`src/rtl/vend_pkg.sv`:
```
`default_nettype none
// ============================================================================
// vend_pkg: coin encodings, coin values in nickels, controller state encoding.
// Rev 1.0
// ============================================================================
package vend_pkg;

    localparam logic [1:0] COIN_NICKEL  = 2'b00;
    localparam logic [1:0] COIN_DIME    = 2'b01;
    localparam logic [1:0] COIN_QUARTER = 2'b10;
    localparam logic [1:0] COIN_INVALID = 2'b11;

    localparam logic [2:0] VAL_NICKEL  = 3'd1;
    localparam logic [2:0] VAL_DIME    = 3'd2;
    localparam logic [2:0] VAL_QUARTER = 3'd5;

    localparam logic [1:0] ST_ACCUM  = 2'd0;
    localparam logic [1:0] ST_VEND   = 2'd1;
    localparam logic [1:0] ST_CHANGE = 2'd2;

    typedef enum logic [1:0] {
        S_ACCUM  = ST_ACCUM,
        S_VEND   = ST_VEND,
        S_CHANGE = ST_CHANGE
    } vend_state_e;

    // Invalid code maps to zero so callers can gate on validity separately.
    function automatic logic [2:0] coin_value(input logic [1:0] code);
        case (code)
            COIN_NICKEL:  coin_value = VAL_NICKEL;
            COIN_DIME:    coin_value = VAL_DIME;
            COIN_QUARTER: coin_value = VAL_QUARTER;
            default:      coin_value = 3'd0;
        endcase
    endfunction

endpackage
`default_nettype wire

```
`src/rtl/vend_ctrl_if.sv`:
```
`default_nettype none
// ============================================================================
// vend_ctrl_if: coin acceptor / actuator / hopper signals of the vend controller.
// Optional: VEND_SALES_COUNT_EN adds sales_count. Rev 1.0
// ============================================================================
interface vend_ctrl_if #(
    parameter int CREDIT_W = 6
) ();
    import vend_pkg::*;

    logic                coin_valid;
    logic [1:0]          coin_code;
    logic                cancel;
    logic                vend_ack;
    logic                ret_ready;
    logic                coin_reject;
    logic                dispense;
    logic                ret_valid;
    logic [1:0]          ret_coin;
    logic [CREDIT_W-1:0] credit;
`ifdef VEND_SALES_COUNT_EN
    logic [15:0]         sales_count;
`endif

    // master: acceptor/actuator/hopper side; slave: the controller.
    modport master (
        output coin_valid, coin_code, cancel, vend_ack, ret_ready,
`ifdef VEND_SALES_COUNT_EN
        input  sales_count,
`endif
        input  coin_reject, dispense, ret_valid, ret_coin, credit
    );

    modport slave (
        input  coin_valid, coin_code, cancel, vend_ack, ret_ready,
`ifdef VEND_SALES_COUNT_EN
        output sales_count,
`endif
        output coin_reject, dispense, ret_valid, ret_coin, credit
    );

endinterface
`default_nettype wire

```
`src/rtl/vend_change_picker.sv`:
```
`default_nettype none
// ============================================================================
// vend_change_picker: largest returnable coin not exceeding the given credit.
// Rev 1.0
// ============================================================================
module vend_change_picker
    import vend_pkg::*;
#(
    parameter int CREDIT_W = 6
) (
    input  logic [CREDIT_W-1:0] credit,
    output logic [1:0]          coin,
    output logic [2:0]          value
);

    always_comb begin
        if (credit >= CREDIT_W'(VAL_QUARTER)) begin
            coin = COIN_QUARTER;
        end else if (credit >= CREDIT_W'(VAL_DIME)) begin
            coin = COIN_DIME;
        end else begin
            coin = COIN_NICKEL;
        end
        value = coin_value(coin);
    end

endmodule
`default_nettype wire

```
`src/rtl/vend_ctrl.sv`:
```
`default_nettype none
// ============================================================================
// vend_ctrl: credit accumulation, vend request and coin-by-coin change/refund.
// Optional: VEND_SALES_COUNT_EN adds a wrapping 16-bit vend counter. Rev 1.0
// ============================================================================
module vend_ctrl
    import vend_pkg::*;
#(
    parameter int PRICE      = 5,
    parameter int MAX_CREDIT = 20,
    parameter int CREDIT_W   = 6
) (
    input  logic        clk,
    input  logic        reset,
    vend_ctrl_if.slave  bus
);

    localparam int                  CW1     = CREDIT_W + 1;
    localparam logic [CREDIT_W:0]   PRICE_W = CW1'(PRICE);
    localparam logic [CREDIT_W:0]   MAX_W   = CW1'(MAX_CREDIT);
    localparam logic [CREDIT_W-1:0] PRICE_C = CREDIT_W'(PRICE);

    vend_state_e         state_q, state_d;
    logic [CREDIT_W-1:0] credit_q, credit_d;
    logic                dispense_q, dispense_d;
    logic                coin_reject_q, coin_reject_d;
    logic                ret_valid_q, ret_valid_d;
    logic [1:0]          ret_coin_q, ret_coin_d;

    logic [CREDIT_W:0]   coin_sum;
    logic                coin_ok;
    logic [CREDIT_W-1:0] credit_acc;
    logic                vend_done;

    logic [1:0]          cur_coin, nxt_coin;
    logic [2:0]          cur_value, nxt_value;
    logic                unused_pick;

    // One extra bit on the sum so a coin past the ceiling can never wrap.
    assign coin_sum   = {1'b0, credit_q} + CW1'(coin_value(bus.coin_code));
    assign coin_ok    = bus.coin_valid && (bus.coin_code != COIN_INVALID) && (coin_sum <= MAX_W);
    assign credit_acc = coin_ok ? coin_sum[CREDIT_W-1:0] : credit_q;
    assign vend_done  = (state_q == S_VEND) && bus.vend_ack;

    // cur_* sizes the coin being handed over now; nxt_* sizes the next request.
    vend_change_picker #(.CREDIT_W(CREDIT_W)) u_pick_cur (
        .credit (credit_q),
        .coin   (cur_coin),
        .value  (cur_value)
    );

    vend_change_picker #(.CREDIT_W(CREDIT_W)) u_pick_nxt (
        .credit (credit_d),
        .coin   (nxt_coin),
        .value  (nxt_value)
    );

    assign unused_pick = &{1'b0, cur_coin, nxt_value};

    always_comb begin
        state_d       = state_q;
        credit_d      = credit_q;
        coin_reject_d = bus.coin_valid;
        unique case (state_q)
            S_ACCUM: begin
                coin_reject_d = bus.coin_valid && !coin_ok;
                credit_d      = credit_acc;
                // A refund request outranks reaching the price on the same edge.
                if (bus.cancel && (credit_acc != '0)) begin
                    state_d = S_CHANGE;
                end else if ({1'b0, credit_acc} >= PRICE_W) begin
                    state_d = S_VEND;
                end
            end
            S_VEND: begin
                if (bus.vend_ack) begin
                    credit_d = credit_q - PRICE_C;
                    state_d  = (credit_d != '0) ? S_CHANGE : S_ACCUM;
                end
            end
            S_CHANGE: begin
                if (ret_valid_q && bus.ret_ready) begin
                    credit_d = credit_q - CREDIT_W'(cur_value);
                    if (credit_d == '0) begin
                        state_d = S_ACCUM;
                    end
                end
            end
            default: state_d = S_ACCUM;
        endcase
    end

    assign dispense_d  = (state_d == S_VEND);
    assign ret_valid_d = (state_d == S_CHANGE);
    assign ret_coin_d  = ret_valid_d ? nxt_coin : COIN_NICKEL;

`ifdef VEND_SALES_COUNT_EN
    logic [15:0] sales_count_q, sales_count_d;

    assign sales_count_d   = sales_count_q + 16'(vend_done);
    assign bus.sales_count = sales_count_q;
`endif

    always_ff @(posedge clk) begin
        if (!reset) begin
            state_q       <= S_ACCUM;
            credit_q      <= '0;
            dispense_q    <= 1'b0;
            coin_reject_q <= 1'b0;
            ret_valid_q   <= 1'b0;
            ret_coin_q    <= COIN_NICKEL;
`ifdef VEND_SALES_COUNT_EN
            sales_count_q <= 16'd0;
`endif
        end else begin
            state_q       <= state_d;
            credit_q      <= credit_d;
            dispense_q    <= dispense_d;
            coin_reject_q <= coin_reject_d;
            ret_valid_q   <= ret_valid_d;
            ret_coin_q    <= ret_coin_d;
`ifdef VEND_SALES_COUNT_EN
            sales_count_q <= sales_count_d;
`endif
        end
    end

    assign bus.credit      = credit_q;
    assign bus.dispense    = dispense_q;
    assign bus.coin_reject = coin_reject_q;
    assign bus.ret_valid   = ret_valid_q;
    assign bus.ret_coin    = ret_coin_q;

endmodule
`default_nettype wire

```
`src/flat_wrapper.sv`:
```
// flat-port wrapper written by rule: the top's interface ports become plain ports
module vend_ctrl_flat import vend_pkg::*;
#(
    parameter int PRICE      = 5,
    parameter int MAX_CREDIT = 20,
    parameter int CREDIT_W   = 6
)
  (clk, reset, bus_coin_valid, bus_coin_code, bus_cancel, bus_vend_ack, bus_ret_ready, bus_coin_reject, bus_dispense, bus_ret_valid, bus_ret_coin, bus_credit);
  vend_ctrl_if #(.CREDIT_W(CREDIT_W)) bus_i ();
  input  logic clk;
  input  logic reset;
  input wire logic [$bits(bus_i.coin_valid)-1:0] bus_coin_valid;
  input wire logic [$bits(bus_i.coin_code)-1:0] bus_coin_code;
  input wire logic [$bits(bus_i.cancel)-1:0] bus_cancel;
  input wire logic [$bits(bus_i.vend_ack)-1:0] bus_vend_ack;
  input wire logic [$bits(bus_i.ret_ready)-1:0] bus_ret_ready;
  output wire logic [$bits(bus_i.coin_reject)-1:0] bus_coin_reject;
  output wire logic [$bits(bus_i.dispense)-1:0] bus_dispense;
  output wire logic [$bits(bus_i.ret_valid)-1:0] bus_ret_valid;
  output wire logic [$bits(bus_i.ret_coin)-1:0] bus_ret_coin;
  output wire logic [$bits(bus_i.credit)-1:0] bus_credit;
  assign bus_i.coin_valid = bus_coin_valid;
  assign bus_i.coin_code = bus_coin_code;
  assign bus_i.cancel = bus_cancel;
  assign bus_i.vend_ack = bus_vend_ack;
  assign bus_i.ret_ready = bus_ret_ready;
  assign bus_coin_reject = bus_i.coin_reject;
  assign bus_dispense = bus_i.dispense;
  assign bus_ret_valid = bus_i.ret_valid;
  assign bus_ret_coin = bus_i.ret_coin;
  assign bus_credit = bus_i.credit;
  vend_ctrl #(.PRICE(PRICE), .MAX_CREDIT(MAX_CREDIT), .CREDIT_W(CREDIT_W)) u_core (.clk(clk), .reset(reset), .bus(bus_i));
endmodule
```
`config.mk`:
```
export PLATFORM = ihp-sg13g2
export DESIGN_NAME = vend_ctrl_flat
export DESIGN_NICKNAME = d
export VERILOG_FILES = /design/src/rtl/vend_pkg.sv /design/src/rtl/vend_ctrl_if.sv /design/src/rtl/vend_change_picker.sv /design/src/rtl/vend_ctrl.sv /design/src/flat_wrapper.sv
export SDC_FILE = /design/constraint.sdc
export NUM_CORES = 1
export LEC_CHECK = 0
export BUFFER_PORTS_ARGS = -buffer_cell sg13g2_buf_2
export CORE_UTILIZATION = 40
export CTS_BUF_LIST = sg13g2_buf_2 sg13g2_buf_4 sg13g2_buf_8
export DETAILED_ROUTE_END_ITERATION = 7
export GPL_ROUTABILITY_DRIVEN = 0
export HOLD_SLACK_MARGIN = 0.02
export PLACE_DENSITY = 0.67
export SYNTH_ARGS = -nofsm -noshare
export SYNTH_HDL_FRONTEND = slang
export SYNTH_SLANG_ARGS = --single-unit
```
`constraint.sdc`:
```
create_clock -name clk -period 4.61 [get_ports clk]
set_clock_uncertainty 0.15 [all_clocks]
set_input_delay 0 -clock clk [delete_from_list [all_inputs] [get_ports clk]]
set_output_delay 0 -clock clk [all_outputs]
set_load 0.01 [all_outputs]
```
# == Yosys cells after proc, flatten, opt, wreduce, memory -nomap -nowiden ==
# Cells that the tools add are included.
# word_totals
regBits,13
input_bits,8
output_inout_bits,11
elab_cells,59
# op_classes
n_addsub,3
n_lt_le_gt_ge,6
n_eq_ne,9
n_mux,18
bitwise,2
n_reduce_logical,14
# op_table
op,count
">= comparator 6 x 3 -> 1 bit, second input constant",3
2-to-1 mux 6 bit,3
one-hot mux 3 bit (3 select lines),2
one-hot mux 6 bit (3 select lines),1
2-to-1 mux 2 bit,8
">= comparator 6 x 2 -> 1 bit, second input constant",2
nonzero test 6 bit,2
"== test 2 x 1 -> 1 bit, second input constant",4
"== test 2 bit, second input constant",4
adder 6 x 3 -> 7 bit,1
"<= comparator 7 x 5 -> 1 bit, second input constant",1
logical NOT 2 bit,3
logical NOT 6 bit,1
one-hot mux 2 bit (3 select lines),1
subtractor 6 x 3 -> 6 bit,1
"subtractor 6 x 3 -> 6 bit, second input constant",1
logical AND 1 bit,5
2-to-1 mux 1 bit,3
OR reduction 3 bit,1
"!= test 2 bit, second input constant",1
inverter 1 bit,2
AND reduction 2 bit,1
logical NOT 1 bit,1

# == Logic depth before layout (Yosys ltp) ==
# Gate-level depths: netlist of the first run.
# depth
depth_word,13
depth_mapped,9
depth_no_buf,7

# == Modules after synthesis ==
# A second synthesis of the first run with hierarchy kept.
# unflattened
cells_unflattened,213
hier_area_um2,2499.9
# by_module_without_submodules
module,n_inst,cells_each,area_per_inst_um2,seq_area_each_um2
vend_ctrl,1,195,2318.4,538.9
vend_change_picker,2,9,90.7,0.0

# == Least setup slack after synthesis of the first run ==
# Ideal clock, no wire load.
# synth_path
kind,register to register
startpoint,reg u_core.credit_q[1] (netlist: u_core.bus.credit[1])
endpoint,reg u_core.ret_coin_q[0] (netlist: u_core.bus.ret_coin[0])
setup_time_ns,0.138
arrival_ns,1.248
required_time_ns,4.322
path_slack_ns,3.074
stages_incl_launch_ff,10
n_path_buf,2
synth_period_minus_slack_ns,1.536
cell_sequence,dfrbpq_1 > buf_8 > mux2_1 > nand3_1 > and4_1 > buf_1 > a21o_1 > nand4_1 > nand3b_1 > a221oi_1
# synth_between
elab_chain_len,13
elab_cells_between_ends,35
cone_classes,3 x add/sub; 6 x order compare; 3 x eq/ne; 15 x mux; 1 x bitwise; 7 x reduce/logical
# synth_lines
element,line,text
"start, declared",vend_ctrl.sv:24,"logic [CREDIT_W-1:0] credit_q, credit_d;"
"start signal, assigned",vend_ctrl.sv:117,credit_q <= credit_d;
>= comparator 6 x 2 -> 1 bit,vend_change_picker.sv:19,end else if (credit >= CREDIT_W'(VAL_DIME)) begin
2-to-1 mux 1 bit,vend_change_picker.sv:19,
2-to-1 mux 2 bit,vend_change_picker.sv:17,if (credit >= CREDIT_W'(VAL_QUARTER)) begin
"== test 2 bit, or another cell as far along",vend_pkg.sv:29,case (code)
one-hot mux 3 bit (3 select lines),vend_pkg.sv:29,
subtractor 6 x 3 -> 6 bit,vend_ctrl.sv:83,credit_d = credit_q - CREDIT_W'(cur_value);
logical NOT 6 bit,vend_ctrl.sv:84,if (credit_d == '0) begin
2-to-1 mux 2 bit,vend_ctrl.sv:84,
2-to-1 mux 2 bit,vend_ctrl.sv:82,if (ret_valid_q && bus.ret_ready) begin
one-hot mux 2 bit (3 select lines),vend_ctrl.sv:64,unique case (state_q)
== test 2 bit,vend_ctrl.sv:94,assign ret_valid_d = (state_d == S_CHANGE);
inverter 1 bit (no line),-,
OR reduction 3 bit (no line),-,
"end signal, assigned",vend_ctrl.sv:121,ret_coin_q <= ret_coin_d;
"end, declared",vend_ctrl.sv:28,"logic [1:0] ret_coin_q, ret_coin_d;"
# Several ways; a longest one is shown, not always the timed one.
# A chain may end at the register's enable or synchronous reset.

# == Worst setup path in the final report of the first run ==
# Same ends and word-level chain as after synthesis.

==> out/results.tsv, run 1 <==
metric	value	unit
vias in the first global route	1403	
H-tree levels	1	
critical setup path kind	register to register	
Worst IR Drop VDD	2350	uV
Max Clk Rate	0.551	GHz
Power, Total	621	uW
min cycle time layout	1.81	ns
final period utilization	0.394	
min-delay worst type	primary input to register	
Starting Density	0.419	
largest net degree at the start of global routing	9	
n_diodes	0	
Synthesis Warnings	1	
setup TNS	0	ns
Starting DRT DRC Count	103	
Critical Path AT	1.70	ns
P_leak	0.177	uW
hold slack	0.0818	ns
CP startpoint kind	register	
row cnt	19	
die extent in y	110	um
routed length on Metal4	200	um
Pwr Density	244	nW/um^2
post-CTS setup buffer count	0	
Synth Cell Area	2240	um^2
status	finished clean	
Post-CTS Hold Buffers	4	
Slew Viols, Final	0	
Metal2 Wirelength	2410	um
core footprint	5340	um^2
slowest stage delay, CP	0.26	ns
die area	12100	um^2
placed cell area	2430	um^2
# setup viols final	0	
post-synthesis sequential area ratio	0.240	
post-cts resize count	0	
Post-Syn Area per Cell	12.3	um^2
Worst Path Buf+Inv	1	
Fill cells	368	
clock buffer depth	2	
I/O pins	19	
Vias/cell	6.31	
final wirelength	5080	um
post-DR wirelength/cell	23.2	um
CTS tree	done	
final cell count without fillers	219	
Metal3 WL	2470	um
pins over their fanout limit	0	
Req. time, crit path	4.49	ns
DR pass1 iterations	4	
Die X	110	um
post-route cell area	2550	um^2
synth unique cells	33	
slowest stage cell, crit path	dfrbpq_1	
Slew headroom	0.855	
nets@finish	228	
worst-margin pin slew	0.363	ns
Syn-to-layout area delta	13.8	%
Crit path max-delay family	simple AND/OR/NAND/NOR gates	
CTS Buf Count	3	
via count	1381	
initial antenna violation count	0	
critical-path cell list	buf_1, mux2_1, nand3_1, and4_1, a21o_1, nand4_1, nand3b_1, a221oi_1	
Fin. Hold Viols	0	
Placed Cells	211	
#FFs+latches synth	11	
port buffer count	18	
max_cap viols	0	
crit end category	register	
clk root buf	buf_4	
Crit Path Max Fanout	8	
DPL Wire Length	4120	um
drt drc	0	
CTS sink count	11	
RSZ-0062 raised after global routing	no	
GRT Residual Overflow	0	
fraction of layout cells with a size suffix above 1	0.123	
Clock Latency Late Sink	0.17	ns
tap cell count	0	
all-layer global routing usage	0.0589	
Synth Flop Type	dfrbpq_1	
Clock transition at path regs	0.05	ns
first-pass GRT wire length	8140	um
antenna viol nets, final	0	
Mapped Cells	182	
==> flip-flops by register name (all words and copies together), names as in the netlist <==
signal / count
u_core.bus.ret_valid: 1
u_core.bus.ret_coin: 2
u_core.bus.dispense: 1
u_core.bus.coin_reject: 1
u_core.bus.credit: 6
==> placed cells by master, fill, tap and decap left out, types with 2 or more instances in the layout <==
| cell | Yosys | routed |
|---|---|---|
| a21o_1 | 2 | 2 |
| a21oi_1 | 15 | 15 |
| a221oi_1 | 4 | 4 |
| a22oi_1 | 3 | 3 |
| and2_1 | 4 | 4 |
| and3_1 | 2 | 2 |
| and4_1 | 2 | 2 |
| buf_1 | 3 | 12 |
| buf_2 | 5 | 18 |
| buf_4 | 1 | 3 |
| dfrbpq_1 | 11 | 11 |
| dlygate4sd3_1 | 0 | 4 |
| inv_1 | 8 | 9 |
| mux2_1 | 4 | 4 |
| nand2_1 | 13 | 13 |
| nand2b_1 | 6 | 6 |
| nand3_1 | 14 | 14 |
| nand3b_1 | 7 | 7 |
| nand4_1 | 8 | 8 |
| nor2_1 | 18 | 18 |
| nor2b_1 | 6 | 6 |
| nor3_1 | 3 | 3 |
| nor3_2 | 3 | 3 |
| nor4_1 | 4 | 4 |
| o21ai_1 | 18 | 18 |
| or2_1 | 4 | 4 |
| or3_1 | 4 | 4 |
| tiehi | 1 | 11 |
| xnor2_1 | 3 | 3 |
==> cells by family (layout without fill, tap and decap cells) <==
family          Yosys count  after routing  share of synthesized area
compound gates           43             43                      0.192
xor+xnor                  3              3                     0.0194
buf+inv                  19             46                     0.0769
flops                    11             11                      0.240
mux                       4              4                     0.0324
other cells               1             11                    0.00324
simple gates            101            101                      0.436
==> worst paths after layout <==
| check | startpoint | to | slack (ns) | depth (start not counted) |
|---|---|---|---|---|
| worst max-delay path | u_core.bus.credit[1] | u_core.bus.ret_coin[0] | 2.80 | 8 |
| worst min register to register | u_core.bus.credit[4] | u_core.bus.credit[4] | 0.33 | 4 |
| worst min-delay path | bus_vend_ack | u_core.bus.dispense | 0.08 | 5 |
| worst max register to register | u_core.bus.credit[1] | u_core.bus.ret_coin[0] | 2.80 | 8 |
==> power breakdown <==
group / internal, uW / total (uW) / switching (uW)
clock network: 24.6 / 47.5 / 22.8
logic: 156 / 376 / 220
registers: 173 / 197 / 23.9
==> metal layers <==
layer | GRT usage | vias to the layer above | share of wire
Metal3 | 0.102 | 36 | 0.49
Metal2 | 0.137 | 615 | 0.47
Metal4 | 0 | 0 | 0.039
Metal1 | - | 730 | -
Metal5 | 0 | - | 0
==> cell type report <==
cell class	count	area, um^2	area share
flip-flops and latches	11	539	0.211
repair buffers	34	316	0.124
clock inverters	1	5.44	0.00214
tie cells	11	79.8	0.0313
clock buffers	3	43.5	0.0171
inverters	8	43.5	0.0171
multi-input cells	151	1520	0.597
==> stage by stage <==
stage / utilization / setup WS, ns
2_1_floorplan: - / 3.07
3_3_place_gp: 0.456 / 2.90
3_5_place_dp: 0.456 / 2.84
4_1_cts: 0.477 / 2.82
5_1_grt: 0.477 / 2.60
6_report: 0.477 / 2.80
==> worst min-delay path, cell delays in order <==
cell and delay (ns):
buf_2 0.07, nor2b_1 0.07, nand3b_1 0.11, a21oi_1 0.08, nor2_1 0.04
==> cells in the mapped netlist, drive strengths merged, types with 2 or more instances <==
cell | n | area share
or3 | 4 | 0.023
buf | 11 | 0.057
a21oi | 16 | 0.067
nor3 | 6 | 0.034
inv | 8 | 0.019
nand4 | 8 | 0.039
nor2 | 18 | 0.058
and3 | 2 | 0.011
nand2 | 14 | 0.047
nand3 | 14 | 0.057
or2 | 4 | 0.016
nor2b | 6 | 0.024
a21o | 2 | 0.011
o21ai | 18 | 0.073
nand2b | 6 | 0.024
a22oi | 3 | 0.015
dfrbpq | 11 | 0.24
and2 | 4 | 0.016
a221oi | 4 | 0.026
nor4 | 4 | 0.019
xnor2 | 3 | 0.019
mux2 | 4 | 0.032
and4 | 3 | 0.020
nand3b | 7 | 0.040
(Power assumes the default switching activity.)
==> run 2: changes to the inputs <==
--- a/config.mk
+++ b/config.mk
@@ -11,7 +11,7 @@
 export DETAILED_ROUTE_END_ITERATION = 7
 export GPL_ROUTABILITY_DRIVEN = 0
 export HOLD_SLACK_MARGIN = 0.02
-export PLACE_DENSITY = 0.67
+export PLACE_DENSITY = 0.69
 export SYNTH_ARGS = -nofsm -noshare
 export SYNTH_HDL_FRONTEND = slang
 export SYNTH_SLANG_ARGS = --single-unit
==> constraint.sdc (replaced) <==
create_clock -name clk -period 1.5 [get_ports clk]
set_clock_uncertainty 0.15 [all_clocks]
set_input_delay 0 -clock clk [delete_from_list [all_inputs] [get_ports clk]]
set_output_delay 0 -clock clk [all_outputs]
set_load 0.01 [all_outputs]
==> out/results.tsv, run 2 (same netlist as run 1, synthesis figures left out) <==
metric	value	unit
Clock Latency Late Sink	0.17	ns
Power, Total	2310	uW
FF/Latch Area	546	um^2
sequential share of power	0.267	
min cycle time layout	1.60	ns
critical setup path kind	register to register	
Worst Hold End	u_core.bus.dispense	
pre-CTS setup slack	-0.0908	ns
slowest stage cell, crit path	dfrbpq_2	
core footprint	5340	um^2
final wirelength	5980	um
drt drc	0	
all-layer global routing usage	0.0674	
Worst IR Drop VDD	7190	uV
P_leak	0.149	uW
placed cell area	2760	um^2
Req. time, crit path	1.40	ns
Layout Utilization	0.581	
Worst Path Buf+Inv	3	
vias in the first global route	1634	
r2r worst-path depth	10	
most frequent cells in the layout	buf_1 (53), buf_2 (33), o21ai_1 (18)	
nets@finish	287	
Worst R2R Start	u_core.bus.credit[1]	
Max Clk Rate	0.626	GHz
slowest stage delay, CP	0.24	ns
Pwr Density	746	nW/um^2
DR pass1 iterations	4	
Crit path max-delay family	simple AND/OR/NAND/NOR gates	
violated checks	setup timing	
post-route cell area	3100	um^2
# setup viols final	4	
die extent in y	110	um
Starting DRT DRC Count	123	
n_diodes	0	
die area	12100	um^2
critical-path cell list	buf_1, nand2_2, nand3b_1, and4_2, a21o_1, nand4_1, buf_2, buf_1, o21ai_1, a22oi_1	
Slew Viols, Final	0	
fraction of layout cells with a size suffix above 1	0.209	
Worst path most repeated cell	buf_1	
Comb power frac	0.672	
DPL Wire Length	4530	um
switching share of power	0.417	
I/O pins	19	
status	complete, but fails checks	
largest net degree at the start of global routing	9	
min-delay worst type	primary input to register	
antenna viol nets, final	0	
CTS tree	done	
Fill cells	335	
Critical Path AT	1.49	ns
CTS Buf Count	3	
pins over their fanout limit	0	
tap cell count	0	
worst-margin pin slew	0.197	ns
commonest non-fill, non-tap cell in the layout	buf_1	
Die X	110	um
Slew headroom	0.921	
port buffer count	18	
crit end category	register	
clk root buf	buf_4	
H-tree levels	1	
initial antenna violation count	0	
clock power share	0.061	
Crit Path Max Fanout	7	
CTS sink count	11	
Clock transition at path regs	0.05	ns
clock buffer depth	2	
via count	1677	
post-DR wirelength/cell	21.5	um
first-pass GRT wire length	9480	um
Fin. Hold Viols	0	
hold slack	0.0722	ns
Starting Density	0.419	
final worst slack	-0.0987	ns
max reg flops	6	
Worst Hold Path Cells	5	
r2r endpoint	u_core.bus.ret_coin[1]	
RSZ-0062 raised after global routing	yes	
GRT Residual Overflow	0	
Vias/cell	6.03	
reported net switching power	964	uW
final period utilization	1.07	
Internal	1350	uW
CP startpoint kind	register	
Syn-to-layout area delta	38.5	%
multi-input combinational cell area	1570	um^2
Worst Min Path Start	bus_vend_ack	
max_cap viols	0	
R2R Setup Slk	-0.1	ns
row cnt	19	
-- run 2: timing repair --
item,4_1_cts,5_1_grt
pin swaps,5,13
hold buffers,4,0
endpoints found under the setup margin,4,6
hold endpoints to repair,11,0
gates resized for setup,2,21
setup buffers,10,9
-- run 2: final cells by class --
class,instances,share of cell area
clock buffers,3,0.0140
repair buffers,93,0.261
flip-flops and latches,11,0.176
tie cells,11,0.0257
multi-input cells,151,0.507
inverters,8,0.0140
clock inverters,1,0.00175
-- run 2: power by group through the flow --
stage                     clock network (uW)  registers, uW  logic, uW
after detailed placement                   0            614       1330
after CTS                                149            610       1400
after floorplan                            0            607        844
final                                    141            619       1550
after global placement                     0            614       1330
after global routing                     161            630       1700
-- run 2: worst max-delay path by stage --
stage                          from                     end  depth (start not counted)
6_report       u_core.bus.credit[1]  u_core.bus.ret_coin[1]                         10
5_1_grt        u_core.bus.credit[1]  u_core.bus.ret_coin[0]                          8
4_1_cts        u_core.bus.credit[1]  u_core.bus.ret_coin[1]                          8
3_5_place_dp   u_core.bus.credit[0]  u_core.bus.ret_coin[1]                          8
3_3_place_gp   u_core.bus.credit[0]  u_core.bus.ret_coin[1]                          8
2_1_floorplan  u_core.bus.credit[0]  u_core.bus.ret_coin[0]                          9
-- run 2: worst reg2reg max path: stages, from the launching register on --
cell and delay, ns:
dfrbpq_2 0.24, buf_1 0.10, nand2_2 0.06, nand3b_1 0.05, and4_2 0.24, a21o_1 0.13, nand4_1 0.12, buf_2 0.13
buf_1 0.08, o21ai_1 0.11, a22oi_1 0.07
-- run 2: metal layers --
| metal | GRT usage | wire length (um) | vias to the layer above |
|---|---|---|---|
| Metal2 | 0.173 | 3020 | 763 |
| Metal4 | 0.00200 | 382 | 0 |
| Metal5 | 0 | 0 | - |
| Metal1 | - | - | 845 |
| Metal3 | 0.104 | 2590 | 69 |
-- run 2: stage by stage --
step | std cells | setup TNS (ns)
3_3_place_gp | 252 | -0.0996
3_5_place_dp | 252 | -0.221
4_1_cts | 270 | -0.0333
2_1_floorplan | 192 | 0
5_1_grt | 278 | -0.666
6_report | 278 | -0.274
==> run 3: changes to the inputs <==
--- a/config.mk
+++ b/config.mk
@@ -7,11 +7,11 @@
 export LEC_CHECK = 0
 export BUFFER_PORTS_ARGS = -buffer_cell sg13g2_buf_2
 export CORE_UTILIZATION = 40
-export CTS_BUF_LIST = sg13g2_buf_2 sg13g2_buf_4 sg13g2_buf_8
+export CTS_BUF_LIST = sg13g2_buf_4 sg13g2_buf_8
 export DETAILED_ROUTE_END_ITERATION = 7
 export GPL_ROUTABILITY_DRIVEN = 0
 export HOLD_SLACK_MARGIN = 0.02
-export PLACE_DENSITY = 0.69
+export PLACE_DENSITY_LB_ADDON = 0.08
 export SYNTH_ARGS = -nofsm -noshare
 export SYNTH_HDL_FRONTEND = slang
 export SYNTH_SLANG_ARGS = --single-unit
==> out/results.tsv, run 3 (same netlist as run 1, synthesis figures left out) <==
metric	value	unit
Crit Path Max Fanout	8	
die area	12100	um^2
Die X	110	um
initial antenna violation count	0	
Slew headroom	0.907	
largest net degree at the start of global routing	9	
clock power share	0.069	
min cycle time layout	1.57	ns
P_leak	0.151	uW
row cnt	19	
status	complete, but fails checks	
final cell count without fillers	275	
Max Clk Rate	0.635	GHz
clock buffer depth	2	
core footprint	5340	um^2
GRT Residual Overflow	0	
H-tree levels	1	
CTS sink count	11	
max_cap viols	0	
worst-margin pin slew	0.233	ns
critical setup path kind	register to register	
port buffer count	18	
R2R Setup Slk	-0.07	ns
Clock transition at path regs	0.06	ns
# setup viols final	2	
Pwr Density	746	nW/um^2
commonest non-fill, non-tap cell in the layout	buf_1	
CP startpoint kind	register	
Fin. Hold Viols	0	
pins over their fanout limit	0	
DPL Wire Length	4860	um
Starting DRT DRC Count	148	
Vias/cell	6.14	
final worst slack	-0.0747	ns
final period utilization	1.05	
max reg flops	6	
Clock Latency Late Sink	0.18	ns
drt drc	0	
all-layer global routing usage	0.0693	
CTS Buf Count	3	
violated checks	setup timing	
I/O pins	19	
sequential share of power	0.261	
Metal3 WL	2720	um
Slew Viols, Final	0	
Metal2 Wirelength	3140	um
Worst IR Drop VDD	9800	uV
tap cell count	0	
Power, Total	2310	uW
vias in the first global route	1603	
CTS tree	done	
Comb power frac	0.670	
reported net switching power	974	uW
Syn-to-layout area delta	38.2	%
most frequent cells in the layout	buf_1 (52), buf_2 (28), o21ai_1 (18)	
die extent in y	110	um
fraction of layout cells with a size suffix above 1	0.200	
n_diodes	0	
via count	1689	
Starting Density	0.419	
nets@finish	284	
DR pass1 iterations	4	
routed length on Metal4	336	um
Internal	1340	uW
first-pass GRT wire length	9670	um
antenna viol nets, final	0	
crit end category	register	
min-delay worst type	primary input to register	
Critical Path AT	1.45	ns
clk root buf	buf_4	
switching share of power	0.422	
post-DR wirelength/cell	22.5	um
Req. time, crit path	1.38	ns
final wirelength	6200	um
Placed Cells	253	
RSZ-0062 raised after global routing	yes	
## run 3: cell types whose count changed in the layout (fill, tap and decap cells not counted), sizes merged
cell and change:
buf -4, dlygate4sd3 +1
## run 3: repair_timing
item	4_1_cts	5_1_grt
setup buffers	2	15
hold endpoints to repair	11	6
setup endpoints to repair	4	9
gates cloned	0	0
pin swaps	5	23
gates resized for setup	5	18
hold buffers	3	2
## run 3: path summary, 6_finish.rpt
path                            endpoint  cells past startpoint                  from
setup / recovery  u_core.bus.ret_coin[0]                      7  u_core.bus.credit[1]
hold / removal       u_core.bus.dispense                      5          bus_vend_ack
setup reg to reg  u_core.bus.ret_coin[0]                      7  u_core.bus.credit[1]
hold reg to reg     u_core.bus.credit[3]                      5  u_core.bus.credit[3]
## run 3: area by class of cell
| type | instances | area [um^2] |
|---|---|---|
| flip-flops and latches | 11 | 546 |
| fillers | 334 | 2250 |
| inverters | 8 | 43.5 |
| multi-input cells | 151 | 1570 |
| repair buffers | 90 | 813 |
| tie cells | 11 | 79.8 |
| clock inverters | 1 | 5.44 |
| clock buffers | 3 | 43.5 |
## run 3: metal layers
metal,part of all wire,global-route usage,up-vias
Metal1,-,-,840
Metal2,0.51,0.178,777
Metal3,0.44,0.106,72
Metal4,0.054,0.00320,0
Metal5,0,0,-
## run 3: power groups by stage
| stage | registers (uW) | clock network, uW | logic (uW) |
|---|---|---|---|
| 4_1_cts | 601 | 167 | 1430 |
| 2_1_floorplan | 607 | 0 | 844 |
| 3_3_place_gp | 601 | 0 | 1390 |
| 3_5_place_dp | 604 | 0 | 1390 |
| 5_1_grt | 612 | 177 | 1690 |
| 6_report | 602 | 160 | 1550 |
## run 3: worst max-delay path, cell delays in order, from the launching register on
cell      delay, ns
dfrbpq_2       0.24
mux2_1         0.18
nand3_1        0.04
and4_2         0.23
a21o_1         0.13
nand4_1        0.17
nand3b_1       0.14
a221oi_1       0.16
## run 3: stage by stage
stage | util | setup slack (ns) | TNS (ns) | area, um^2 | hold WS [ns]
final | 0.580 | -0.0747 | -0.115 | 3100 | 0.0490
after global routing | 0.580 | -0.157 | -0.397 | 3100 | 0.105
after CTS | 0.544 | -0.0388 | -0.0670 | 2910 | -0.120
after detailed placement | 0.521 | -0.0916 | -0.200 | 2790 | 0.0603
after global placement | 0.521 | -0.00732 | -0.00732 | 2790 | 0.0555
after floorplan | - | 0.0107 | 0 | 2320 | -0.0635
